**src/rtl/counter_nbit_updown_mod.sv**
```systemverilog
// counter_nbit_updown_mod: parametrised up/down counter with programmable
// modulus, wrap or saturate at the range ends, clock enable, parallel load,
// and registered terminal-count, saturation, compare-match and load-error
// flags. Rc of one stage may drive ce of the next to build longer chains.
`timescale 1ns/1ps
module counter_nbit_updown_mod #(
  parameter int              WIDTH    = 32,
  parameter longint unsigned MODULUS  = 64'd1 << WIDTH,
  parameter bit              SATURATE = 1'b0
) (
  input  logic             clk,
  input  logic             rst_n,
  input  logic             ce,
  input  logic             s,
  input  logic             Load,
  input  logic [WIDTH-1:0] PData,
  input  logic [WIDTH-1:0] Cmp,
  output logic [WIDTH-1:0] cnt,
  output logic             Rc,
  output logic             sat,
  output logic             eq,
  output logic             load_err
);

  // TOP is held one bit wider so MODULUS == 2**WIDTH still fits exactly.
  localparam logic [WIDTH:0]   TOP_X = (WIDTH+1)'(MODULUS - 64'd1);
  localparam logic [WIDTH-1:0] TOP   = TOP_X[WIDTH-1:0];
  localparam logic [WIDTH-1:0] ONE   = WIDTH'(1);

  logic             at_top;
  logic             at_zero;
  logic             pdata_oor;
  logic [WIDTH-1:0] cnt_nxt;
  logic             rc_nxt;
  logic             sat_nxt;
  logic             lerr_nxt;

  assign at_top    = ({1'b0, cnt} == TOP_X);
  assign at_zero   = (cnt == '0);
  assign pdata_oor = ({1'b0, PData} > TOP_X);

  // Next-state decode: load beats count, count beats hold.
  always_comb begin
    cnt_nxt  = cnt;
    rc_nxt   = 1'b0;
    sat_nxt  = sat;
    lerr_nxt = 1'b0;
    if (Load) begin
      cnt_nxt  = pdata_oor ? TOP : PData;
      lerr_nxt = pdata_oor;
      sat_nxt  = 1'b0;
    end else if (ce) begin
      if (s) begin
        if (at_top) begin
          rc_nxt  = 1'b1;
          cnt_nxt = SATURATE ? TOP : '0;
          sat_nxt = SATURATE;
        end else begin
          cnt_nxt = cnt + ONE;
          sat_nxt = 1'b0;
        end
      end else begin
        if (at_zero) begin
          rc_nxt  = 1'b1;
          cnt_nxt = SATURATE ? '0 : TOP;
          sat_nxt = SATURATE;
        end else begin
          cnt_nxt = cnt - ONE;
          sat_nxt = 1'b0;
        end
      end
    end
  end

  // Output registers; eq is computed from the next count so it lines up with cnt.
  always_ff @(posedge clk or negedge rst_n) begin
    if (!rst_n) begin
      cnt      <= '0;
      Rc       <= 1'b0;
      sat      <= 1'b0;
      eq       <= 1'b0;
      load_err <= 1'b0;
    end else begin
      cnt      <= cnt_nxt;
      Rc       <= rc_nxt;
      sat      <= sat_nxt;
      eq       <= (cnt_nxt == Cmp);
      load_err <= lerr_nxt;
    end
  end

endmodule

```
**config.mk**
```make
export PLATFORM = ihp-sg13g2
export DESIGN_NAME = counter_nbit_updown_mod
export DESIGN_NICKNAME = d
export VERILOG_FILES = /design/src/rtl/counter_nbit_updown_mod.sv
export SDC_FILE = /design/constraint.sdc
export NUM_CORES = 1
export LEC_CHECK = 0
export BUFFER_PORTS_ARGS = -buffer_cell sg13g2_buf_1
export CORE_ASPECT_RATIO = 0.5
export CORE_UTILIZATION = 40
export CTS_BUF_LIST = sg13g2_buf_8
export DETAILED_ROUTE_END_ITERATION = 6
export HOLD_SLACK_MARGIN = 0.05
export PLACE_DENSITY_LB_ADDON = 0.15
export SYNTH_ARGS = -nofsm -noshare
export SYNTH_HDL_FRONTEND = slang
export SYNTH_SLANG_ARGS = --single-unit
```
**constraint.sdc**
```tcl
create_clock -name clk -period 2.4 [get_ports clk]
set_input_delay 0.24 -clock clk [delete_from_list [all_inputs] [get_ports clk]]
set_output_delay 0.24 -clock clk [all_outputs]
set_load 0.005 [all_outputs]
```
; Word level (Yosys, flattened, before mapping)
; Cells that the tools add are included.
[op_classes]
n_addsub = 2
mul = 0
div = 0
magnitude_cmp = 0
eq_ne = 2
shift = 0
muxes = 12
n_bitwise = 0
n_reduce_logical = 2
[op_table]
columns = cell, count
row1 = 32-bit two-way mux, 5
row2 = 32-bit by 1-bit adder with 32-bit output (second input constant), 1
row3 = 32-bit == test, 1
row4 = 32-bit == test (second input constant), 1
row5 = 32-bit logical NOT, 1
row6 = 32-bit by 1-bit subtractor with 32-bit output (second input constant), 1
row7 = 1-bit two-way mux, 7
row8 = 2-bit nonzero test, 1
[word_totals]
reg_bits = 35
latch_bits = 0
ram_bits = 0
romBits = 0
in_bits = 69
wordCells = 22
n_memories = 0

; Depth between registers and ports, before layout
; Gate-level depths: netlist (run 1).
[logic_depth]
depth_word = 6
depth_mapped = 11
mapped_depth_nobuf = 9

; Worst setup path before layout (run 1)
; Ideal clock, no wire load.
[synth_path]
path_kind = input port to flip-flop
from = input s
to = register eq
setup_time_ns = 0.125
arrival_ns = 1.861
slack_ns = 0.414
cell_stages = 10
cell_sequence = buf_16 > nand4_1 > nor4_2 > nand4_1 > o21ai_1 > mux2_1 > a221oi_1 > and4_1 > nand4_1 > a21oi_1
[synth_between]
elab_chain_len = 4
[synth_lines]
columns = element, line_no
row1 = start: declaration, 14  ; input logic s,
row2 = 32-bit two-way mux, 53  ; if (s) begin
row3 = 32-bit two-way mux, 52  ; end else if (ce) begin
row4 = 32-bit two-way mux, 48  ; if (Load) begin
row5 = 32-bit == test, 87  ; eq <= (cnt_nxt == Cmp);
row6 = end signal: assignment, 87
row7 = end: declaration, 21  ; output logic eq,
; No other way between the ends.
; A chain may end at the register's enable or synchronous reset.

; Worst setup path after layout (run 1)
[layout_path]
from = register cnt[5]
to = register eq
[layout_between]
elab_chain_len = 6
word_cells_on_any_way = 10
cone_classes = add/sub (2) / eq/ne (2) / mux (5) / reduce/logical (1)
[layout_lines]
columns = element, line_no
row1 = start: declaration, 18  ; output logic [WIDTH-1:0] cnt,
row2 = start signal: assignment, 84  ; cnt <= cnt_nxt;
row3 = "32-bit by 1-bit subtractor with 32-bit output, or another cell as far along", 68  ; cnt_nxt = cnt - ONE;
row4 = 32-bit two-way mux (on tied branches), "63, 54"
row5 = 32-bit two-way mux, 53
row6 = 32-bit two-way mux *, 52
row7 = 32-bit two-way mux *, 48
row8 = 32-bit == test *, 87
; Every way passes the cells marked *; elsewhere a longest branch is shown, timed or not.

==> results of run 1 <==
[final cells by class]
| type | count | share of cell area (%) |
|---|---|---|
| clock buffers | 9 | 2.59 |
| clock inverters | 6 | 0.398 |
| inverters | 24 | 1.64 |
| multi-input cells | 461 | 61.3 |
| flip-flops and latches | 34 | 20.3 |
| tie cells | 2 | 0.177 |
| repair buffers | 153 | 13.6 |
[placed cells by master (no fill, tap or decap), types with 9 or more instances in the layout]
cell / count
xor2_1: 28
a221oi_1: 9
nor4_1: 19
inv_1: 28
and2_1: 11
nor2b_1: 9
o21ai_1: 47
mux2_1: 18
nand4_1: 29
a22oi_1: 10
nor3_1: 20
and4_1: 9
nand2b_1: 14
or2_1: 10
a21oi_1: 24
buf_8: 9
xnor2_1: 51
nand3_1: 28
nor2_1: 38
buf_1: 150
dfrbpq_1: 34
nand2_1: 48
[metal layers]
layer,up-vias,track usage (%),part of all wire [%]
Metal2,2095,21.7,44
Metal1,2258,-,-
Metal5,-,0,0.10
Metal3,153,19.4,53
Metal4,5,0.0588,3.6
[metrics by stage]
step | cells | area, sq um | util [%]
2_1_floorplan | 573 | 7440 | -
3_3_place_gp | 674 | 7960 | 43.9
3_5_place_dp | 674 | 7960 | 43.9
4_1_cts | 689 | 8200 | 45.2
5_1_grt | 689 | 8200 | 45.2
6_report | 689 | 8200 | 45.2
[power groups by stage]
stage	sequential (mW)	combinational, mW	clock, mW
3_5_place_dp	0.884	0.460	0
4_1_cts	0.879	0.463	0.488
2_1_floorplan	0.850	0.333	0
3_3_place_gp	0.884	0.460	0
5_1_grt	0.888	0.515	0.520
6_report	0.881	0.465	0.487
[registers in the layout (all words and copies together), names as in the netlist]
| signal | flops |
|---|---|
| cnt | 32 |
| Rc | 1 |
| eq | 1 |
[final timing paths]
check / start / endpoint / cells after the start
worst max register to register: cnt[5] / eq / 10
min in group asynchronous: rst_n / cnt[5] / 1
worst min-delay path: PData[30] / cnt[30] / 3
worst min register to register: cnt[30] / cnt[30] / 2
worst max-delay path: cnt[5] / eq / 10
max in group asynchronous: rst_n / cnt[13] / 3
[worst min-delay path, stage by stage]
cell and delay, ns:
buf_1 0.07, nand2_1 0.04, o21ai_1 0.04
[cells by family (layout without fill, tap and decap cells)]
logic type | after synthesis | after routing | share of synthesized area (%)
simple gates | 266 | 266 | 34.6
xor+xnor | 79 | 79 | 15.4
mux | 18 | 18 | 4.40
other cells | 1 | 2 | 0.0977
compound gates | 98 | 98 | 13.3
buf+inv | 76 | 192 | 9.82
flops | 34 | 34 | 22.4
==> metrics.md, run 1 <==
| Metric | Value |
|---|---|
| Setup tns final | 0 ns |
| # DRC | 0 |
| Critical Path Start Type | register |
| Tot Pwr | 1.83 mW |
| Fillers | 1207 |
| Final nets | 754 |
| Synth area leader | dfrbpq_1 |
| Crit path max-delay family | simple AND/OR/NAND/NOR gates |
| DR WL Metal3 | 12100 um |
| Fmax | 0.444 GHz |
| Share of layout cells above drive strength 1 | 3.92% |
| Outcome | complete, no violations |
| Leakage | 635 nW |
| DP HPWL | 19400 um |
| Syn Inst Count | 572 |
| Synth area leaders | dfrbpq_1 (22%), xnor2_1 (10%), o21ai_1 (5.7%) |
| CTS root buffer | buf_8 |
| Antenna Violating Nets Remaining | 0 |
| Worst-path fanout max | 7 |
| Core ar. | 18100 sq um |
| Boundary pin count | 105 |
| Setup crit end kind | register |
| Slowest-stage cell, CP | nor4_2 |
| Post-synth top area share | 22.4% |
| Ys flop type | dfrbpq_1 |
| Die W | 228 um |
| Most instantiated cells after synthesis | xnor2_1 (51), nand2_1 (48), o21ai_1 (47), nor2_1 (38), buf_1 (37) |
| Max Cap Viol | 0 |
| # rows | 25 |
| Diodes inserted | 0 |
| Worst rel slew slack | 84.8% |
| CTS buffer count | 9 |
| Die H | 131 um |
| Port Buffers | 102 |
| Max-fanout violation count | 0 |
| Setup Skew | 0.00623 ns |
| WHS | 0.234 ns |
| Cell Int Power | 1.29 mW |
| Crit path top cell by count | nand4_1 |
| Synth Warn # | 1 |
| RSZ-0062 raised after global routing | false |
| Vias in the first global route | 4710 |
| Metal4 wire len | 835 um |
| Syn_area_per_cell | 13.0 sq um |
| Metal2 Routed Length | 9980 um |
| Period utilisation layout | 93.9% |
| Post-Place Worst Slack | 0.228 ns |
| Sequential Area | 1670 sq um |
| Max-slew violation count | 0 |
| Buf/Inv on CP | 1 |
| Drt via density | 6.55 |
| Worst-skew pair later-pin latency | 0.19 ns |
| Post_cts resized | 0 |
| Synth Register Bits | 34 |
| Reg2reg setup slack | 0.15 ns |
| Initial Util | 40.9% |
| First-pass GRT wire length | 34100 um |
| Crit-path cells | buf_2 > nand4_1 > nor4_2 > nand4_1 > a21oi_1 > xor2_1 > xnor2_1 > and4_2 > nand4_1 > a21oi_1 |
| Sw Share | 29.5% |
| CTS sink cnt | 34 |
| Sequential share of power | 48.0% |
| Most common cell in the synthesized netlist | xnor2_1 |
| Min Tclk post-route | 2.25 ns |
| Slew of the pin with the lowest slew margin | 0.381 ns |
| CTS Hold Bufs | 0 |
| H-tree levels | 3 |
| Clock power share | 26.6% |
| Pin count of the biggest net entering global routing | 9 |
| Synth-to-layout area growth | 10.4% |
| Hold Violations, Final | 0 |
| Initial antenna violation count | 0 |
| Wirelength per Cell | 33.2 um |
| Worst hold path type | primary input to register |
| Kind of critical path | register to register |
| Multi-input logic area | 5030 sq um |
| Critical Path RT | 2.46 ns |
| Clock tree buffer depth | 2 |
| Combinational power share | 25.4% |
| Unique masters post-synth | 40 |
| Initial DRC count | 223 |
| GPL Wtd Cong | 0.531 |
| Slowest Stage Delay on Critical Path | 0.36 ns |
| GR Util All Layers | 10.2% |
| Sw Pwr | 0.540 mW |
| Clk pin slew, worst setup/hold paths | 0.03 ns |
| Final wirelength | 22900 um |
| Setup Buffers After CTS | 0 |
| Gr ovfl total | 0 |
| Final setup fails | 0 |
| Register area share after synthesis | 22.4% |
| Pwr Density | 223 nW/um^2 |
| Arr. time, crit path | 2.31 ns |
| Vias | 4511 |
| 1st-pass router iterations | 4 |
| Mapped cell area | 7430 sq um |
| CTS tree | built |
| Setup ws final | 0.147 ns |
| Tap Cells | 0 |
| Die footprint | 29900 sq um |
| Worst ir drop on vdd | 3.29 mV |
No activity file was read; power rests on OpenSTA's default activity.
==> run 2, diff against run 1 <==
clock period = 2 ns   (was 2.4 ns; I/O delays follow)
==> metrics.md, run 2 (synthesized netlist as in run 1, its figures left out) <==
| Metric | Value |
|---|---|
| Sw Pwr | 0.655 mW |
| Boundary pin count | 105 |
| Cell Int Power | 1.59 mW |
| Placed Area | 8370 sq um |
| Final wirelength | 23300 um |
| Buf/Inv on CP | 2 |
| Drt via density | 6.25 |
| Clock tree buffer depth | 2 |
| Most common cell after layout, fill and taps aside | buf_1 |
| Vias | 4730 |
| Worst-skew pair later-pin latency | 0.18 ns |
| 1st-pass router iterations | 4 |
| Leakage | 605 nW |
| WHS | 0.200 ns |
| Arr. time, crit path | 2.02 ns |
| Most frequent cells in the layout | buf_1 (200), xnor2_1 (51), nand2_1 (48) |
| First-pass GRT wire length | 33900 um |
| CTS Hold Bufs | 0 |
| Multi-input logic area | 5060 sq um |
| Antenna Violating Nets Remaining | 0 |
| Initial Util | 40.9% |
| Worst hold path type | primary input to register |
| Die footprint | 29900 sq um |
| Clock power share | 25.8% |
| Top reg by flops | cnt |
| Sequential share of power | 46.9% |
| Fillers | 1180 |
| GPL Wtd Cong | 0.535 |
| GR Util All Layers | 10.2% |
| Slew of the pin with the lowest slew margin | 0.287 ns |
| Diodes inserted | 0 |
| Combinational power share | 27.3% |
| Clk pin slew, worst setup/hold paths | 0.03 ns |
| Crit-path cells | nand4_1 > buf_2 > nor4_2 > buf_2 > nand4_1 > o21ai_1 > mux2_1 > a221oi_1 > and4_1 > nand4_1 > a21oi_1 |
| Setup crit end kind | register |
| Share of layout cells above drive strength 1 | 7.53% |
| Crit path top cell by count | nand4_1 |
| Final nets | 822 |
| Synth-to-layout area growth | 18.8% |
| Pwr Density | 254 nW/um^2 |
| Period utilisation layout | 98.5% |
| Sw Share | 29.2% |
| Gr ovfl total | 0 |
| Crit path max-delay family | simple AND/OR/NAND/NOR gates |
| Hold Violations, Final | 0 |
| Setup tns final | 0 ns |
| Initial antenna violation count | 0 |
| DP HPWL | 19600 um |
| Vias in the first global route | 4854 |
| Final std cells w/o fill | 757 |
| Sequential Area | 1680 sq um |
| Critical Path RT | 2.06 ns |
| Slowest-stage cell, CP | a221oi_1 |
| Max reg flops | 32 |
| Critical Path Start Type | register |
| H-tree levels | 3 |
| Worst-path fanout max | 4 |
| CTS root buffer | buf_8 |
| Die W | 228 um |
| Max Cap Viol | 0 |
| Min Tclk post-route | 1.97 ns |
| Final setup fails | 0 |
| Outcome | complete, no violations |
| Worst ir drop on vdd | 7.41 mV |
| Slowest Stage Delay on Critical Path | 0.22 ns |
| Placed Instances | 724 |
| Kind of critical path | register to register |
| Core ar. | 18100 sq um |
| Max-slew violation count | 0 |
| Fmax | 0.508 GHz |
| CTS tree | built |
| Final core occ | 48.6% |
| # DRC | 0 |
| CTS sink cnt | 34 |
| Max-fanout violation count | 0 |
| CTS buffer count | 9 |
| Worst rel slew slack | 88.5% |
| Initial DRC count | 382 |
| Top flop regs | cnt (32), Rc (1), eq (1) |
| Tap Cells | 0 |
| RSZ-0062 raised after global routing | true |
| Setup Skew | 0.00639 ns |
| # rows | 25 |
| Cell area after layout | 8830 sq um |
| Port Buffers | 102 |
| Die H | 131 um |
| Pin count of the biggest net entering global routing | 9 |
| Wirelength per Cell | 30.8 um |
-- run 2: changes by cell type in the layout (fill, tap and decap cells not counted), sizes merged --
cell	change
buf	+68
-- run 2: final cells by class --
type                    instances  area share, %
flip-flops and latches         34           19.0
clock buffers                   9           2.41
multi-input cells             461           57.3
repair buffers                221           19.2
clock inverters                 6          0.370
tie cells                       2          0.164
inverters                      24           1.54
-- run 2: worst reg2reg max path: cells and delay by family, from the launching register on --
family	cells	stage delay, ns
AO/OA/AOI/OAI	3	0.48
AND/OR/NAND/NOR	5	0.72
multiplexers	1	0.20
buffers and inverters	2	0.25
flip-flops	1	0.20
-- run 2: power by group through the flow --
stage                     Clock (mW)  Combinational, mW  Sequential (mW)
final                          0.578              0.613             1.05
after global routing           0.615              0.675             1.06
after CTS                      0.581              0.603             1.05
after detailed placement           0              0.598             1.05
after global placement             0              0.599             1.05
after floorplan                    0              0.399             1.02
-- run 2: final timing paths --
path                       startpoint       to  slack [ns]  depth (start not counted)
max                            cnt[2]       eq        0.03                         11
min                         PData[30]  cnt[30]        0.20                          3
max reg2reg                    cnt[2]       eq        0.03                         11
min reg2reg                   cnt[12]  cnt[12]        0.41                          2
max in group asynchronous       rst_n  cnt[25]        1.13                          3
min in group asynchronous       rst_n  cnt[12]        0.27                          1
-- run 2: layer usage --
| layer | track usage [%] | vias up | wire, um |
|---|---|---|---|
| Metal1 | - | 2404 | - |
| Metal2 | 21.3 | 2193 | 10400 |
| Metal3 | 19.2 | 127 | 12000 |
| Metal4 | 0.0147 | 6 | 797 |
| Metal5 | 0.129 | - | 96 |
-- run 2: stage by stage --
stage               worst slack (ns)  total power [mW]
floorplan                     0.0191              1.42
global placement             -0.0498              1.65
detailed placement           -0.0562              1.65
CTS                          0.00404              2.23
global route                 -0.0903              2.35
finish                        0.0309              2.24
-- run 2: repair_timing --
action,CTS,global route
setup buffers,0,18
resized for setup,2,13
pin swaps,3,22
setup endpoints to repair,1,2
